[config.mk]
export PLATFORM = ihp-sg13g2
export DESIGN_NAME = load_store_unit
export DESIGN_NICKNAME = d
export VERILOG_FILES = /design/src/rtl/lsu_pkg.sv /design/src/rtl/lsu_align.sv /design/src/rtl/load_store_unit.sv
export SDC_FILE = /design/constraint.sdc
export NUM_CORES = 1
export LEC_CHECK = 0
export ABC_AREA = 0
export CAP_MARGIN = 30
export CORE_MARGIN = 18
export CORE_UTILIZATION = 35
export DETAILED_ROUTE_END_ITERATION = 12
export DONT_BUFFER_PORTS = 1
export GPL_ROUTABILITY_DRIVEN = 1
export PLACE_DENSITY = 0.51
export SYNTH_ARGS = -nofsm -noshare
export SYNTH_HDL_FRONTEND = slang
export SYNTH_HIERARCHICAL = 1
export SYNTH_SLANG_ARGS = --single-unit
export TNS_END_PERCENT = 1
[constraint.sdc]
create_clock -name clk -period 4 [get_ports clk]
set_input_delay 0.4 -clock clk [delete_from_list [all_inputs] [get_ports clk]]
set_output_delay 0.4 -clock clk [all_outputs]
set_load 0.1 [all_outputs]
[src/rtl/lsu_pkg.sv]
`default_nettype none
// ============================================================================
// Module   : lsu_pkg
// Purpose  : Shared definitions for the load/store unit: FSM state encoding,
//            RV32I load/store funct3 codes, access-size codes and a helper
//            that classifies illegal funct3 values.
// Ports    : none (package)
// Revision : 1.0 - initial release
// ============================================================================
package lsu_pkg;

    typedef enum logic [2:0] {
        IDLE     = 3'd0,
        LOAD     = 3'd1,
        RMW_READ = 3'd2,
        WRITE    = 3'd3,
        RESP     = 3'd4
    } lsu_state_t;

    // Load funct3 codes
    localparam logic [2:0] F3_LB  = 3'b000;
    localparam logic [2:0] F3_LH  = 3'b001;
    localparam logic [2:0] F3_LW  = 3'b010;
    localparam logic [2:0] F3_LBU = 3'b100;
    localparam logic [2:0] F3_LHU = 3'b101;

    // Store funct3 codes
    localparam logic [2:0] F3_SB  = 3'b000;
    localparam logic [2:0] F3_SH  = 3'b001;
    localparam logic [2:0] F3_SW  = 3'b010;

    // Access size is carried in funct3[1:0]
    localparam logic [1:0] SZ_BYTE = 2'b00;
    localparam logic [1:0] SZ_HALF = 2'b01;
    localparam logic [1:0] SZ_WORD = 2'b10;

    // Stores only exist as SB/SH/SW; loads reject 011, 110 and 111.
    function automatic logic funct3_illegal(input logic we, input logic [2:0] f3);
        logic bad;
        if (we) begin
            bad = f3[2] || (f3[1:0] == 2'b11);
        end else begin
            bad = (f3 == 3'b011) || (f3 == 3'b110) || (f3 == 3'b111);
        end
        return bad;
    endfunction

endpackage
`default_nettype wire

[src/rtl/lsu_align.sv]
`default_nettype none
// ============================================================================
// Module   : lsu_align
// Purpose  : Combinational lane logic. Extracts and sign/zero-extends the
//            addressed byte/halfword/word of a memory word for loads, and
//            merges store data into the addressed lane of a read word.
//            Misaligned offsets are rounded down to natural alignment.
// Ports    : funct3     - access width/sign code
//            offset     - byte offset within the word (addr[1:0])
//            word       - memory word read back
//            wdata      - right-aligned store data
//            load_data  - extracted, extended load result
//            merge_data - word with the addressed lane replaced by wdata
// Revision : 1.0 - initial release
// ============================================================================
module lsu_align
    import lsu_pkg::*;
(
    input  logic [2:0]  funct3,
    input  logic [1:0]  offset,
    input  logic [31:0] word,
    input  logic [31:0] wdata,
    output logic [31:0] load_data,
    output logic [31:0] merge_data
);

    logic [1:0]  lane;
    logic [4:0]  shift;
    logic [31:0] shifted;
    logic [31:0] mask;

    always_comb begin
        lane = 2'b00;
        mask = 32'hFFFF_FFFF;
        case (funct3[1:0])
            SZ_BYTE: begin
                lane = offset;
                mask = 32'h0000_00FF;
            end
            SZ_HALF: begin
                lane = {offset[1], 1'b0};
                mask = 32'h0000_FFFF;
            end
            default: begin
                lane = 2'b00;
                mask = 32'hFFFF_FFFF;
            end
        endcase
        shift   = {lane, 3'b000};
        shifted = word >> shift;

        case (funct3)
            F3_LB:   load_data = {{24{shifted[7]}}, shifted[7:0]};
            F3_LH:   load_data = {{16{shifted[15]}}, shifted[15:0]};
            F3_LBU:  load_data = {24'h0, shifted[7:0]};
            F3_LHU:  load_data = {16'h0, shifted[15:0]};
            default: load_data = shifted;
        endcase

        merge_data = (word & ~(mask << shift)) | ((wdata << shift) & (mask << shift));
    end

endmodule
`default_nettype wire

[src/rtl/load_store_unit.sv]
`default_nettype none
// ============================================================================
// Module   : load_store_unit
// Purpose  : Single-outstanding RV32I load/store unit in front of a word-wide
//            data memory with combinational read and clocked write. Sub-word
//            stores are done as read-modify-write.
//            Optional macro LSU_MISALIGN_TRAP_EN: when defined, misaligned
//            halfword/word accesses are reported as errors; otherwise the
//            address is rounded down to natural alignment.
// Ports    : clk, rst (sync, active-high)
//            req_valid/req_ready/req_we/req_funct3/req_addr/req_wdata - request
//            rsp_valid/rsp_rdata/rsp_error                            - response
//            mem_A/mem_WD/mem_WE/mem_RD                               - memory
// Revision : 1.0 - initial release
// ============================================================================
module load_store_unit
    import lsu_pkg::*;
#(
    parameter int N = 8
) (
    input  logic         clk,
    input  logic         rst,
    input  logic         req_valid,
    output logic         req_ready,
    input  logic         req_we,
    input  logic [2:0]   req_funct3,
    input  logic [31:0]  req_addr,
    input  logic [31:0]  req_wdata,
    output logic         rsp_valid,
    output logic [31:0]  rsp_rdata,
    output logic         rsp_error,
    output logic [N-1:0] mem_A,
    output logic [31:0]  mem_WD,
    output logic         mem_WE,
    input  logic [31:0]  mem_RD
);

    lsu_state_t   state, state_next;
    logic         we_q;
    logic [2:0]   funct3_q;
    logic [N+1:0] addr_q;
    logic [31:0]  wdata_q;
    logic         err_q;
    logic [31:0]  rd_word;

    logic         accept;
    logic         misalign;
    logic         req_err;
    logic [31:0]  load_data;
    logic [31:0]  merge_data;

    // Upper address bits lie outside the memory and are intentionally dropped.
    logic         unused_addr_bits;
    assign unused_addr_bits = ^req_addr[31:N+2];

`ifdef LSU_MISALIGN_TRAP_EN
    assign misalign = ((req_funct3[1:0] == SZ_HALF) && req_addr[0]) ||
                      ((req_funct3[1:0] == SZ_WORD) && (req_addr[1:0] != 2'b00));
`else
    assign misalign = 1'b0;
`endif

    assign accept  = req_valid && (state == IDLE);
    assign req_err = funct3_illegal(req_we, req_funct3) || misalign;

    always_ff @(posedge clk) begin
        if (rst) begin
            state    <= IDLE;
            we_q     <= 1'b0;
            funct3_q <= 3'b000;
            addr_q   <= '0;
            wdata_q  <= 32'h0;
            err_q    <= 1'b0;
            rd_word  <= 32'h0;
        end else begin
            state <= state_next;
            if (accept) begin
                we_q     <= req_we;
                funct3_q <= req_funct3;
                addr_q   <= req_addr[N+1:0];
                wdata_q  <= req_wdata;
                err_q    <= req_err;
            end
            if ((state == LOAD) || (state == RMW_READ)) begin
                rd_word <= mem_RD;
            end
        end
    end

    always_comb begin
        state_next = state;
        req_ready  = 1'b0;
        rsp_valid  = 1'b0;
        case (state)
            IDLE: begin
                req_ready = 1'b1;
                if (req_valid) begin
                    if (req_err) begin
                        state_next = RESP;
                    end else if (!req_we) begin
                        state_next = LOAD;
                    end else if (req_funct3[1:0] == SZ_WORD) begin
                        state_next = WRITE;
                    end else begin
                        state_next = RMW_READ;
                    end
                end
            end
            LOAD:     state_next = RESP;
            RMW_READ: state_next = WRITE;
            WRITE:    state_next = RESP;
            RESP: begin
                rsp_valid  = 1'b1;
                state_next = IDLE;
            end
            default:  state_next = IDLE;
        endcase
    end

    lsu_align u_align (
        .funct3     (funct3_q),
        .offset     (addr_q[1:0]),
        .word       (rd_word),
        .wdata      (wdata_q),
        .load_data  (load_data),
        .merge_data (merge_data)
    );

    assign mem_A     = addr_q[N+1:2];
    // Gated by rst so an in-flight store cannot land while reset is applied.
    assign mem_WE    = (state == WRITE) && !rst;
    assign mem_WD    = (state == WRITE) ? (we_q && (funct3_q[1:0] == SZ_WORD) ? wdata_q : merge_data)
                                        : 32'h0;
    assign rsp_error = (state == RESP) && err_q;
    assign rsp_rdata = ((state == RESP) && !we_q && !err_q) ? load_data : 32'h0;

endmodule
`default_nettype wire

* Yosys cells after proc, flatten, opt, wreduce, memory -nomap -nowiden
Cells that the tools add are included.
** Operators by class
- Equal/unequal tests :: 15
- Shift operators :: 3
- Mux-type cells :: 14
- Bitwise gates (word level) :: 4
- Reductions and logical operators :: 17
** Operator list (number)
- case mux 32 bit (4 select lines) :: 1
- 2-to-1 mux 32 bit :: 3
- bitwise AND 32 bit :: 2
- case mux 32 bit (2 select lines) :: 1
- left shift 32 x 5 -> 32 bit :: 2
- NOT 32 bit :: 1
- OR 32 bit :: 1
- >> shifter 32 x 5 -> 32 bit :: 1
- == test 3 bit (second input constant) :: 5
- == test 3 x 2 -> 1 bit (second input constant) :: 3
- case mux 3 bit (3 select lines) :: 1
- == test 2 bit (second input constant) :: 3
- == test 3 x 1 -> 1 bit (second input constant) :: 2
- logical AND 1 bit :: 6
- zero test 3 bit :: 2
- 2-to-1 mux 3 bit :: 2
- logical OR 1 bit :: 4
- 2-to-1 mux 1 bit :: 4
- case mux 2 bit (2 select lines) :: 1
- zero test 1 bit :: 3
- == test 2 x 1 -> 1 bit (second input constant) :: 1
- zero test 2 bit :: 1
- 2-to-1 mux 2 bit :: 1
- != test 2 bit (second input constant) :: 1
- OR reduction 2 bit :: 1
** Word-level totals
- Register bits after elaboration :: 82
- Bits of input ports :: 103
- Output and inout port bits :: 76
- Word-level logic and storage cells :: 60

* Logic depth before layout (Yosys ltp)
Gate-level depths: netlist of the first run.
- Word-level depth :: 8
- Gate-level depth with buffers :: 9
- Gate-level depth less buffers :: 7

* Cells and area by module
Netlist of the first run, hierarchy kept.
** By module, submodules not included
- load_store_unit :: times used 1, cells an instance 505, area each 8522.2 µm², seq. area each 4017.1 µm²
- lsu_align :: times used 1, cells an instance 194, area each 2576.4 µm², seq. area each 0.0 µm²

* Worst setup path after synthesis of the first run
OpenSTA, ideal clock, no wires.
- Path type :: register -> output
- Start point :: register funct3_q[1]
- End point :: output port mem_WD[31]
- Data arrival time :: 1733 ps
- Required time :: 3600 ps
- Path slack :: 1867 ps
- Stages on the path, launching flop included :: 10
- Buffers on the path :: 2
- Cell sequence :: dfrbpq_1 buf_8 nor2_2 nand2_2 buf_8 mux4_1 nand2_1 o21ai_1 mux2_1 nor2b_1
** Between the ends
- Longest elaborated chain between the ends :: 8
- Elaborated cells on any way between the ends :: 14
- Classes of those cells :: eq/ne (2); shift (2); mux (4); bitwise (4); reduce/logical (2)
** RTL lines
- start: declaration :: line load_store_unit.sv:40 : logic [2:0] funct3_q;
- start signal: assignment :: line load_store_unit.sv:79 : funct3_q <= req_funct3;
- == test 2 x 1 -> 1 bit / zero test 2 bit (equally long branches) :: line lsu_align.sv:35 : case (funct3[1:0])
- case mux 32 bit (2 select lines) / case mux 2 bit (2 select lines) (equally long branches) :: line lsu_align.sv:35
- left shift 32 x 5 -> 32 bit :: line lsu_align.sv:60 : merge_data = (word & ~(mask << shift)) | ((wdata << shift) & (mask << shift));
- NOT 32 bit :: line lsu_align.sv:60
- bitwise AND 32 bit :: line lsu_align.sv:60
- OR 32 bit * :: line lsu_align.sv:60
- named net merge_data[31] :: line load_store_unit.sv:50 : logic [31:0] merge_data;
- 2-to-1 mux 32 bit * (2 in series) :: line load_store_unit.sv:132 : assign mem_WD = (state == WRITE) ? (we_q && (funct3_q[1:0] == SZ_WORD) ? wdata_q : merge_data)
- end: declaration :: line load_store_unit.sv:33 : output logic [31:0] mem_WD,
Mark *: on every way through the listed nets, which the timed path passes. The rest lies on a longest branch.

* Final worst setup path of the first run
- Start point :: register funct3_q[1]
- End point :: output port mem_WD[12]
The elaborated chain is that of the path after synthesis.

==> results of run 1 <==
==> final timing paths <==
kind	slack (ns)	from	end	depth (start not counted)
hold / removal	0.17	rst	wdata_q[30]	1
setup / recovery	1.18	funct3_q[1]	mem_WD[12]	9
setup reg to reg	2.26	state[1]	wdata_q[3]	9
hold reg to reg	0.30	funct3_q[2]	funct3_q[2]	2
==> metrics by stage <==
stage | total power [W] | instance area, um2 | worst slack (ns) | util (%) | hold slack (ns)
finish | 0.00252 | 12400 | 1.18 | 40.1 | 0.168
detailed placement | 0.00164 | 11500 | 1.49 | 37.4 | 0.296
global route | 0.00261 | 12400 | 1.02 | 40.1 | 0.184
floorplan | 0.00158 | 11700 | 1.87 | - | 0.283
global placement | 0.00163 | 11500 | 1.52 | 37.4 | 0.298
CTS | 0.00254 | 12400 | 1.16 | 40.1 | 0.191
==> sequential cells by signal, indices dropped and copies added, names as in the netlist <==
register / count
err_q: 1
state: 3
rd_word: 32
wdata_q: 32
funct3_q: 3
we_q: 1
addr_q: 10
==> cell families after synthesis <==
family	count (synthesis)	synth area share [%]
other cells	1	0.0654
buf+inv	83	7.65
compound gates	156	13.0
xor+xnor	1	0.131
simple gates	257	20.8
mux	119	22.2
flops	82	36.2
==> report_power, final <==
part | switching (W) | total, W | internal [W]
clock network | 0.000289 | 0.000899 | 0.000609
logic | 0.000202 | 0.000378 | 0.000176
registers | 0.0000665 | 0.00125 | 0.00118
total | 0.000557 | 0.00252 | 0.00197
==> worst max-delay path, delay by kind of cell (launching register included) <==
kind                   cells  cell delay (ns)
and+or+nand+nor            3             0.66
DFF                        1             0.20
buffers and inverters      4             1.01
muxes                      2             0.25
==> final cells by class <==
class | instances | area (um2) | area share [%]
tie | 82 | 595 | 4.81
clock inverter | 14 | 76.2 | 0.616
timing repair buffer | 95 | 689 | 5.57
inverter | 4 | 21.8 | 0.176
multi-input combinational | 533 | 6230 | 50.3
clock buffer | 17 | 749 | 6.06
sequential | 82 | 4020 | 32.5
==> cells in the mapped netlist (2+ instances only) <==
master	instances	share of area, %
sg13g2_or2_1	4	0.33
sg13g2_a221oi_1	3	0.39
sg13g2_and2_1	35	2.9
sg13g2_nor3_1	3	0.25
sg13g2_nand3b_1	3	0.34
sg13g2_mux2_1	104	17
sg13g2_dfrbpq_1	82	36
sg13g2_nand2_1	27	1.8
sg13g2_nand2b_1	13	1.1
sg13g2_a21oi_1	58	4.7
sg13g2_nor2_1	10	0.65
sg13g2_o21ai_1	93	7.6
sg13g2_buf_1	46	3.0
sg13g2_nor2b_1	107	8.7
sg13g2_nand3_1	46	3.8
sg13g2_buf_2	18	1.5
sg13g2_mux4_1	15	5.1
sg13g2_buf_8	9	1.9
sg13g2_nor2_2	2	0.20
sg13g2_buf_4	5	0.65
sg13g2_inv_1	4	0.20
==> metal layers <==
layer,GRT usage (%),vias to the layer above,share of wire [%]
Metal1,-,2662,-
Metal2,19.8,2383,49
Metal3,14.0,100,47
Metal4,0,2,3.3
Metal5,0,-,0.039
==> impl_metrics.xml, run 1 <==
<?xml version="1.0" encoding="UTF-8"?>
<metrics>
  <group name="sta">
    <metric name="rsz0062_at_grt" unit="">no</metric>
    <metric name="drv_fanout" unit="">1</metric>
    <metric name="totalNegativeSetupSlack" unit="ns">0</metric>
    <metric name="post-route-min-period" unit="ns">2.82</metric>
    <metric name="clock-skew-final" unit="ns">0.00793</metric>
    <metric name="setup_viol" unit="">0</metric>
    <metric name="rel_slew_slack" unit="%">63.5</metric>
    <metric name="achievable-frequency" unit="GHz">0.355</metric>
    <metric name="worst_slew_pin_slew" unit="ns">0.915</metric>
    <metric name="final_max_slew_viol_count" unit="">0</metric>
    <metric name="fin_crit_sh" unit="%">70.5</metric>
    <metric name="hold_violations" unit="">0</metric>
  </group>
  <group name="cts">
    <metric name="tritoncts" unit="">done</metric>
    <metric name="number_of_buffers_created_by_cts" unit="">17</metric>
    <metric name="cts.reportedPaths.clkPinSlew" unit="ns">0.03</metric>
    <metric name="cts_num_sinks" unit="">82</metric>
    <metric name="postCtsSetupBuffers" unit="">0</metric>
    <metric name="clockBufferDepth" unit="">2</metric>
    <metric name="root_buffer" unit="">sg13g2_buf_8</metric>
    <metric name="clk_latency" unit="ns">0.30</metric>
    <metric name="post_cts.resized_instances" unit="">0</metric>
    <metric name="cts.hold.buffers_added" unit="">0</metric>
    <metric name="cts.htree.levels" unit="">4</metric>
  </group>
  <group name="worst_setup_path">
    <metric name="critPathSlowestCell" unit="">sg13g2_buf_1</metric>
    <metric name="worstPathRequired" unit="ns">3.60</metric>
    <metric name="timing.critical_path.from_type" unit="">flop</metric>
    <metric name="crit_path_frequent_cell" unit="">sg13g2_buf_1</metric>
    <metric name="crit_path_max_incr_delay" unit="ns">0.38</metric>
    <metric name="worstPathMaxFanout" unit="">8</metric>
    <metric name="worstPathCellList" unit="">buf_1, nor2b_1, buf_1, or2_1, buf_1, mux2_1, mux2_1, nor2b_1, buf_1</metric>
    <metric name="critical_path.endpoint_type" unit="">output port</metric>
    <metric name="worst_ep_arrival_time" unit="ns">2.42</metric>
    <metric name="category_of_the_most_critical_setup_path" unit="">flop to output port</metric>
  </group>
  <group name="floorplanning">
    <metric name="core_box_area" unit="mm2">0.0309</metric>
    <metric name="row_count" unit="">46</metric>
    <metric name="starting_utilization_of_the_core_area" unit="%">35.9</metric>
    <metric name="tap-cell-count" unit="">0</metric>
    <metric name="die-area" unit="mm2">0.0458</metric>
    <metric name="die_h" unit="um">214</metric>
    <metric name="horizontal_die_dimension" unit="um">214</metric>
    <metric name="io_pins" unit="">179</metric>
  </group>
  <group name="run_status">
    <metric name="status" unit="">complete, but fails checks</metric>
    <metric name="failed_checks" unit="">fanout limit</metric>
  </group>
  <group name="drt">
    <metric name="number_of_drc_violations_after_detailed_routing" unit="">0</metric>
    <metric name="detail_route.first_pass.iterations" unit="">4</metric>
    <metric name="metal3RoutedLength" unit="um">13500</metric>
    <metric name="drt-initial-drc-count" unit="">301</metric>
    <metric name="ant_nets" unit="">0</metric>
    <metric name="wl_metal4" unit="um">955</metric>
    <metric name="wl_metal2" unit="um">14000</metric>
    <metric name="avgViaCountPerCell" unit="">6.22</metric>
    <metric name="detail_route.wl_per_cell" unit="um">34.5</metric>
    <metric name="dr_total_vias" unit="">5147</metric>
    <metric name="final_wirelength" unit="um">28500</metric>
  </group>
  <group name="flow_run">
    <metric name="timing.max_cap.violations" unit="">0</metric>
  </group>
  <group name="global_route">
    <metric name="grt_start_max_net_pins" unit="">116</metric>
    <metric name="antenna_found_initial" unit="">0</metric>
    <metric name="via_count_of_the_first_global_routing_pass" unit="">5239</metric>
    <metric name="grt_use_total" unit="%">8.32</metric>
    <metric name="grt_overflow_total" unit="">0</metric>
    <metric name="grt_first_pass_wirelength" unit="um">41700</metric>
  </group>
  <group name="finish">
    <metric name="layout-drive-gt1-share" unit="%">3.02</metric>
    <metric name="fill_cell_total_of_the_finished_layout" unit="">1991</metric>
    <metric name="finalNonFillerCells" unit="">827</metric>
    <metric name="layout.nets" unit="">918</metric>
    <metric name="most_frequent_standard_cell_in_the_layout_excluding_fill_and_tap_cells" unit="">sg13g2_nor2b_1</metric>
    <metric name="area.growth.synth_to_final" unit="%">11.5</metric>
    <metric name="mostFrequentLayoutCells" unit="">107 x sg13g2_nor2b_1, 104 x sg13g2_mux2_1, 95 x sg13g2_buf_1</metric>
    <metric name="antenna_cells" unit="">0</metric>
  </group>
  <group name="place">
    <metric name="dp_hpwl" unit="um">23100</metric>
    <metric name="placer_congestion" unit="">0.526</metric>
    <metric name="io_buffer_count" unit="">0</metric>
    <metric name="place_inst" unit="">796</metric>
  </group>
  <group name="synth">
    <metric name="synth_seq_area_share" unit="%">36.2</metric>
    <metric name="synth_cells" unit="">699</metric>
    <metric name="synth_flop_cell" unit="">sg13g2_dfrbpq_1</metric>
    <metric name="yosysWarningCount" unit="">4</metric>
    <metric name="syn_area_per_cell" unit="um2">15.9</metric>
    <metric name="post_synth_instance_area" unit="mm2">0.0111</metric>
    <metric name="synth_seq_cells" unit="">82</metric>
    <metric name="count_of_different_cell_masters_after_synthesis" unit="">33</metric>
  </group>
  <group name="worst_hold_path">
    <metric name="hold_class" unit="">primary input to flop</metric>
  </group>
  <group name="power_and_ir_drop">
    <metric name="leakagePower" unit="nW">1200</metric>
    <metric name="power.density" unit="mW/mm2">204</metric>
    <metric name="irDropWorstVdd" unit="mV">4.31</metric>
  </group>
</metrics>
Note: power is estimated with default switching activity, not from simulation.
==> run 2, diff against run 1 <==
- PLACE_DENSITY: 0.51 -> 0.53
- clock period: 4 -> 2.5 ns (I/O delays scaled with it)
==> run 2 against run 1 <==
The run still ends with fanout limit unresolved. Non-clock buffer count grew 39. Clock-buffer cell count is the same. Critical path type unchanged. First-iteration DRC count grew 3.3%.
==> impl_metrics.xml, run 2 (synthesis gave the netlist of run 1 again) <==
<?xml version="1.0" encoding="UTF-8"?>
<metrics>
  <group name="finish">
    <metric name="sequential_standard_cell_area" unit="mm2">0.00402</metric>
    <metric name="layout-drive-gt1-share" unit="%">9.82</metric>
    <metric name="most_frequent_standard_cell_in_the_layout_excluding_fill_and_tap_cells" unit="">sg13g2_nor2b_1</metric>
    <metric name="multi_input_combinational_cell_area" unit="mm2">0.00623</metric>
    <metric name="area.growth.synth_to_final" unit="%">17.5</metric>
    <metric name="layout.nets" unit="">957</metric>
    <metric name="largest_registers_in_the_final_layout" unit="">rd_word (32), wdata_q (32), addr_q (10)</metric>
    <metric name="fill_cell_total_of_the_finished_layout" unit="">1930</metric>
    <metric name="antenna_cells" unit="">0</metric>
    <metric name="mostFrequentLayoutCells" unit="">106 x sg13g2_nor2b_1, 104 x sg13g2_mux2_1, 93 x sg13g2_o21ai_1</metric>
  </group>
  <group name="drt">
    <metric name="number_of_drc_violations_after_detailed_routing" unit="">0</metric>
    <metric name="detail_route.wl_per_cell" unit="um">33.5</metric>
    <metric name="avgViaCountPerCell" unit="">6.22</metric>
    <metric name="dr_total_vias" unit="">5388</metric>
    <metric name="detail_route.first_pass.iterations" unit="">4</metric>
    <metric name="final_wirelength" unit="um">29000</metric>
    <metric name="drt-initial-drc-count" unit="">311</metric>
    <metric name="ant_nets" unit="">0</metric>
  </group>
  <group name="worst_setup_path">
    <metric name="worst_ep_arrival_time" unit="ns">2.06</metric>
    <metric name="start_of_the_worst_register_to_register_path" unit="">state[1]</metric>
    <metric name="category_of_the_most_critical_setup_path" unit="">flop to output port</metric>
    <metric name="worst_r2r_path_depth" unit="">6</metric>
    <metric name="worstPathRequired" unit="ns">2.25</metric>
    <metric name="critical_path.endpoint_type" unit="">output port</metric>
    <metric name="timing.reg2reg.setup_slack" unit="ns">1.05</metric>
    <metric name="timing.critical_path.from_type" unit="">flop</metric>
    <metric name="worstPathMaxFanout" unit="">8</metric>
    <metric name="worstReg2RegEnd" unit="">rd_word[2]</metric>
  </group>
  <group name="cts">
    <metric name="cts_num_sinks" unit="">82</metric>
    <metric name="cts.hold.buffers_added" unit="">0</metric>
    <metric name="clockBufferDepth" unit="">2</metric>
    <metric name="number_of_buffers_created_by_cts" unit="">17</metric>
    <metric name="tritoncts" unit="">done</metric>
    <metric name="cts.reportedPaths.clkPinSlew" unit="ns">0.03</metric>
    <metric name="root_buffer" unit="">sg13g2_buf_8</metric>
    <metric name="clk_latency" unit="ns">0.30</metric>
    <metric name="cts.htree.levels" unit="">4</metric>
  </group>
  <group name="floorplanning">
    <metric name="starting_utilization_of_the_core_area" unit="%">35.9</metric>
    <metric name="die_h" unit="um">214</metric>
    <metric name="tap-cell-count" unit="">0</metric>
    <metric name="die-area" unit="mm2">0.0458</metric>
    <metric name="horizontal_die_dimension" unit="um">214</metric>
    <metric name="io_pins" unit="">179</metric>
    <metric name="row_count" unit="">46</metric>
    <metric name="core_box_area" unit="mm2">0.0309</metric>
  </group>
  <group name="power_and_ir_drop">
    <metric name="power.density" unit="mW/mm2">312</metric>
    <metric name="irDropWorstVdd" unit="mV">3.49</metric>
    <metric name="leakagePower" unit="nW">1180</metric>
    <metric name="power.total" unit="W">0.00407</metric>
  </group>
  <group name="global_route">
    <metric name="grt_start_max_net_pins" unit="">116</metric>
    <metric name="via_count_of_the_first_global_routing_pass" unit="">5559</metric>
    <metric name="grt_first_pass_wirelength" unit="um">42700</metric>
    <metric name="grt_overflow_total" unit="">0</metric>
    <metric name="grt_use_total" unit="%">8.50</metric>
    <metric name="antenna_found_initial" unit="">0</metric>
  </group>
  <group name="place">
    <metric name="dp_hpwl" unit="um">23400</metric>
    <metric name="placer_congestion" unit="">0.513</metric>
    <metric name="io_buffer_count" unit="">0</metric>
  </group>
  <group name="sta">
    <metric name="fin_crit_sh" unit="%">92.3</metric>
    <metric name="final_max_slew_viol_count" unit="">0</metric>
    <metric name="totalNegativeSetupSlack" unit="ns">0</metric>
    <metric name="setup_viol" unit="">0</metric>
    <metric name="rel_slew_slack" unit="%">81.3</metric>
    <metric name="drv_fanout" unit="">1</metric>
    <metric name="post-route-min-period" unit="ns">2.31</metric>
    <metric name="achievable-frequency" unit="GHz">0.433</metric>
    <metric name="hold_violations" unit="">0</metric>
    <metric name="clock-skew-final" unit="ns">0.00342</metric>
    <metric name="worst_slew_pin_slew" unit="ns">0.469</metric>
    <metric name="rsz0062_at_grt" unit="">no</metric>
  </group>
  <group name="worst_hold_path">
    <metric name="hold_class" unit="">primary input to flop</metric>
    <metric name="worst_hold_path.endpoint" unit="">wdata_q[29]</metric>
    <metric name="min_delay_path_depth" unit="">1</metric>
    <metric name="worst_hold_startpoint" unit="">rst</metric>
  </group>
  <group name="run_status">
    <metric name="failed_checks" unit="">fanout limit</metric>
    <metric name="status" unit="">complete, but fails checks</metric>
  </group>
  <group name="flow_run">
    <metric name="timing.max_cap.violations" unit="">0</metric>
  </group>
</metrics>
==> run 2: changes by cell type in the layout (fill, tap and decap cells not counted), sizes merged <==
| cell | delta |
|---|---|
| buf | +39 |
==> run 2: final cells by class <==
| cell class | instances | share of cell area [%] |
|---|---|---|
| Clock buffer | 17 | 5.75 |
| Clock inverter | 14 | 0.584 |
| Inverter | 4 | 0.167 |
| Multi-Input combinational cell | 533 | 47.8 |
| Sequential cell | 82 | 30.8 |
| Tie cell | 82 | 4.56 |
| Timing Repair Buffer | 134 | 10.4 |
==> run 2: layer usage <==
metal,wire length [um],global-route usage (%),vias to the layer above
Metal3,13500,13.9,140
Metal4,1310,0.300,2
Metal5,31,0,-
Metal2,14200,20.5,2504
Metal1,-,-,2742
==> run 2: what timing repair did <==
item / in CTS / in global routing
gates resized for setup: 0 / 1
setup buffers: 0 / 0
endpoints found under the setup margin: 0 / 2
==> run 2: power breakdown <==
| part | internal (W) | switching, W |
|---|---|---|
| clock | 0.000974 | 0.000464 |
| sequential | 0.00189 | 0.000107 |
| combinational | 0.000300 | 0.000332 |
| total | 0.00316 | 0.000903 |
==> run 2: critical path, cell delays in order (launching register included) <==
cell and delay (ns):
sg13g2_dfrbpq_1 0.21, sg13g2_buf_1 0.14, sg13g2_nand2b_1 0.12, sg13g2_and2_1 0.10
sg13g2_nor2_1 0.32, sg13g2_buf_2 0.23, sg13g2_nand2_1 0.08, sg13g2_o21ai_1 0.05
sg13g2_mux2_1 0.15, sg13g2_nor2b_1 0.11, sg13g2_buf_2 0.23
==> run 2: per-stage QoR <==
stage	instances	area, um2	setup slack [ns]	hold slack (ns)	util [%]
floorplan	780	11700	0.517	0.283	-
global placement	835	12200	0.540	0.301	39.5
detailed placement	835	12200	0.486	0.302	39.5
CTS	866	13000	0.167	0.0362	42.2
global route	866	13000	0.0892	0.0394	42.2
finish	866	13000	0.193	0.0176	42.2
==> run 2: worst max-delay path by stage <==
stage	from	end	slack, ns	cells after the start
detailed placement	funct3_q[1]	rsp_rdata[9]	0.49	8
floorplan	funct3_q[1]	mem_WD[31]	0.52	9
global route	funct3_q[0]	mem_WD[21]	0.09	10
global placement	funct3_q[0]	mem_WD[19]	0.54	10
finish	funct3_q[0]	mem_WD[19]	0.19	10
CTS	funct3_q[1]	rsp_rdata[9]	0.17	8
==> run 3, diff against run 2 <==
- CELL_PAD_IN_SITES_DETAIL_PLACEMENT: not set -> 0
- CELL_PAD_IN_SITES_GLOBAL_PLACEMENT: not set -> 1
- PLACE_DENSITY: 0.53 -> 0.65
==> run 3 against run 2 <==
The flow still finishes with violations (fanout limit). First-iteration DRC count fell by 2.3%. Global-route usage is 0.13 points higher. Final area down 0.51%. Sequential share of layout area up 0.16 points. Flip-flop and latch count did not move. Critical path type unchanged. Non-clock buffer count down 2. Worst setup slack got worse by 0.033 ns. Clock skew up 0.010 ns. Combinational power down 2%. Clock power barely moved. Sequential power barely moved. Via count shrank 1.6%.
==> impl_metrics.xml, run 3 (synthesis gave the netlist of run 1 again) <==
<?xml version="1.0" encoding="UTF-8"?>
<metrics>
  <group name="sta">
    <metric name="totalNegativeSetupSlack" unit="ns">0</metric>
    <metric name="hold_violations" unit="">0</metric>
    <metric name="post-route-min-period" unit="ns">2.34</metric>
    <metric name="clock-skew-final" unit="ns">0.0134</metric>
    <metric name="setup_viol" unit="">0</metric>
    <metric name="fin_crit_sh" unit="%">93.6</metric>
    <metric name="rel_slew_slack" unit="%">81.6</metric>
    <metric name="achievable-frequency" unit="GHz">0.427</metric>
    <metric name="final_max_slew_viol_count" unit="">0</metric>
    <metric name="worst_slew_pin_slew" unit="ns">0.462</metric>
    <metric name="fin_hold_ws" unit="ns">0.0189</metric>
    <metric name="drv_fanout" unit="">1</metric>
    <metric name="rsz0062_at_grt" unit="">no</metric>
  </group>
  <group name="finish">
    <metric name="antenna_cells" unit="">0</metric>
    <metric name="most_frequent_standard_cell_in_the_layout_excluding_fill_and_tap_cells" unit="">sg13g2_nor2b_1</metric>
    <metric name="layout-drive-gt1-share" unit="%">9.72</metric>
    <metric name="finalNonFillerCells" unit="">864</metric>
    <metric name="post-route-util" unit="%">42.0</metric>
    <metric name="fill_cell_total_of_the_finished_layout" unit="">1960</metric>
    <metric name="layout.nets" unit="">955</metric>
    <metric name="mostFrequentLayoutCells" unit="">107 x sg13g2_nor2b_1, 104 x sg13g2_mux2_1, 93 x sg13g2_o21ai_1</metric>
    <metric name="area.growth.synth_to_final" unit="%">16.9</metric>
    <metric name="largest_registers_in_the_final_layout" unit="">rd_word (32), wdata_q (32), addr_q (10)</metric>
  </group>
  <group name="drt">
    <metric name="number_of_drc_violations_after_detailed_routing" unit="">0</metric>
    <metric name="ant_nets" unit="">0</metric>
    <metric name="wl_metal2" unit="um">15300</metric>
    <metric name="detail_route.first_pass.iterations" unit="">4</metric>
    <metric name="avgViaCountPerCell" unit="">6.13</metric>
    <metric name="metal3RoutedLength" unit="um">13600</metric>
    <metric name="final_wirelength" unit="um">29400</metric>
    <metric name="dr_total_vias" unit="">5300</metric>
    <metric name="detail_route.wl_per_cell" unit="um">34.0</metric>
    <metric name="drt-initial-drc-count" unit="">304</metric>
    <metric name="highest_layer" unit="">Metal4</metric>
    <metric name="wl_metal4" unit="um">434</metric>
  </group>
  <group name="worst_setup_path">
    <metric name="critical_path.startpoint" unit="">funct3_q[1]</metric>
    <metric name="critical_path.endpoint_type" unit="">output port</metric>
    <metric name="crit_path_max_incr_delay" unit="ns">0.23</metric>
    <metric name="worst_r2r_path_depth" unit="">7</metric>
    <metric name="crit_cells" unit="">10</metric>
    <metric name="start_of_the_worst_register_to_register_path" unit="">state[2]</metric>
    <metric name="worst_ep_arrival_time" unit="ns">2.09</metric>
    <metric name="setup.worst_path.end" unit="">rsp_rdata[16]</metric>
    <metric name="timing.critical_path.from_type" unit="">flop</metric>
    <metric name="worstPathCellList" unit="">buf_1, buf_1, nor3_1, a221oi_1, o21ai_1, buf_1, buf_1, o21ai_1, and2_1, buf_4</metric>
    <metric name="timing.reg2reg.setup_slack" unit="ns">0.98</metric>
    <metric name="category_of_the_most_critical_setup_path" unit="">flop to output port</metric>
    <metric name="cp_top_family" unit="">buffers and inverters</metric>
    <metric name="timing.critical_path.buf_inv" unit="">5</metric>
    <metric name="worstPathMaxFanout" unit="">8</metric>
    <metric name="crit_path_frequent_cell" unit="">sg13g2_buf_1</metric>
    <metric name="worstReg2RegEnd" unit="">wdata_q[9]</metric>
    <metric name="worstPathRequired" unit="ns">2.25</metric>
    <metric name="critPathSlowestCell" unit="">sg13g2_a221oi_1</metric>
  </group>
  <group name="worst_hold_path">
    <metric name="hold_class" unit="">primary input to flop</metric>
    <metric name="worst_hold_startpoint" unit="">rst</metric>
  </group>
  <group name="global_route">
    <metric name="grt_overflow_total" unit="">0</metric>
    <metric name="antenna_found_initial" unit="">0</metric>
    <metric name="grt_use_total" unit="%">8.64</metric>
    <metric name="via_count_of_the_first_global_routing_pass" unit="">5558</metric>
    <metric name="grt_start_max_net_pins" unit="">116</metric>
    <metric name="grt_first_pass_wirelength" unit="um">43400</metric>
  </group>
  <group name="cts">
    <metric name="clk_latency" unit="ns">0.31</metric>
    <metric name="clockBufferDepth" unit="">2</metric>
    <metric name="tritoncts" unit="">done</metric>
    <metric name="number_of_buffers_created_by_cts" unit="">17</metric>
    <metric name="cts.reportedPaths.clkPinSlew" unit="ns">0.03</metric>
    <metric name="root_buffer" unit="">sg13g2_buf_8</metric>
    <metric name="cts_num_sinks" unit="">82</metric>
    <metric name="post_cts.resized_instances" unit="">0</metric>
    <metric name="cts.htree.levels" unit="">4</metric>
  </group>
  <group name="floorplanning">
    <metric name="die_h" unit="um">214</metric>
    <metric name="row_count" unit="">46</metric>
    <metric name="io_pins" unit="">179</metric>
    <metric name="core_box_area" unit="mm2">0.0309</metric>
    <metric name="tap-cell-count" unit="">0</metric>
    <metric name="horizontal_die_dimension" unit="um">214</metric>
    <metric name="starting_utilization_of_the_core_area" unit="%">35.9</metric>
    <metric name="die-area" unit="mm2">0.0458</metric>
  </group>
  <group name="place">
    <metric name="place_inst" unit="">831</metric>
    <metric name="io_buffer_count" unit="">0</metric>
    <metric name="dp_hpwl" unit="um">23600</metric>
    <metric name="placer_congestion" unit="">0.522</metric>
  </group>
  <group name="power_and_ir_drop">
    <metric name="irDropWorstVdd" unit="mV">11.7</metric>
    <metric name="leakagePower" unit="nW">1180</metric>
    <metric name="power.density" unit="mW/mm2">312</metric>
  </group>
  <group name="run_status">
    <metric name="failed_checks" unit="">fanout limit</metric>
    <metric name="status" unit="">complete, but fails checks</metric>
  </group>
  <group name="flow_run">
    <metric name="timing.max_cap.violations" unit="">0</metric>
  </group>
</metrics>
[run 3: cell types whose count changed in the layout (fill, tap and decap cells not counted), sizes merged]
cell | before | now
buf | 151 | 149
[run 3: stage by stage]
step,total power (W),area [um2],setup slack [ns]
global placement,0.00261,12100,0.558
floorplan,0.00253,11700,0.517
finish,0.00405,13000,0.160
global route,0.00420,13000,0.0280
CTS,0.00408,13000,0.116
detailed placement,0.00263,12100,0.455
[run 3: timing repair]
item                       CTS  global route
hold buffers                 0             0
setup endpoints to repair    0             6
setup buffers                0             2
[run 3: worst min path at each step]
stage,end,cells past startpoint
floorplan,addr_q[2],2
global placement,funct3_q[2],2
detailed placement,wdata_q[26],2
CTS,addr_q[4],2
global route,wdata_q[1],2
finish,funct3_q[2],1
[run 3: worst register-to-register path, stage by stage, from the launching register on]
cell and delay [ns]:
sg13g2_dfrbpq_1 0.28, sg13g2_or2_2 0.15, sg13g2_buf_1 0.16, sg13g2_buf_1 0.22, sg13g2_buf_1 0.20, sg13g2_buf_1 0.19, sg13g2_o21ai_1 0.11, sg13g2_a21oi_1 0.09
[run 3: power breakdown]
group / switching (W) / internal [W]
logic: 0.000327 / 0.000293
registers: 0.000110 / 0.00189
clock network: 0.000460 / 0.000975
[run 3: area by class of cell]
cell class / instances / area, um2 / area share (%)
Clock buffer: 17 / 749 / 5.78
Clock inverter: 14 / 76.2 / 0.587
Inverter: 4 / 21.8 / 0.168
Multi-Input combinational cell: 533 / 6230 / 48.0
Sequential cell: 82 / 4020 / 31.0
Tie cell: 82 / 595 / 4.59
Timing Repair Buffer: 132 / 1290 / 9.93
[run 3: layer usage]
metal | vias to the layer above | track usage, %
Metal1 | 2735 | -
Metal2 | 2488 | 21.2
Metal3 | 77 | 14.1
Metal4 | 0 | 0
Metal5 | - | 0
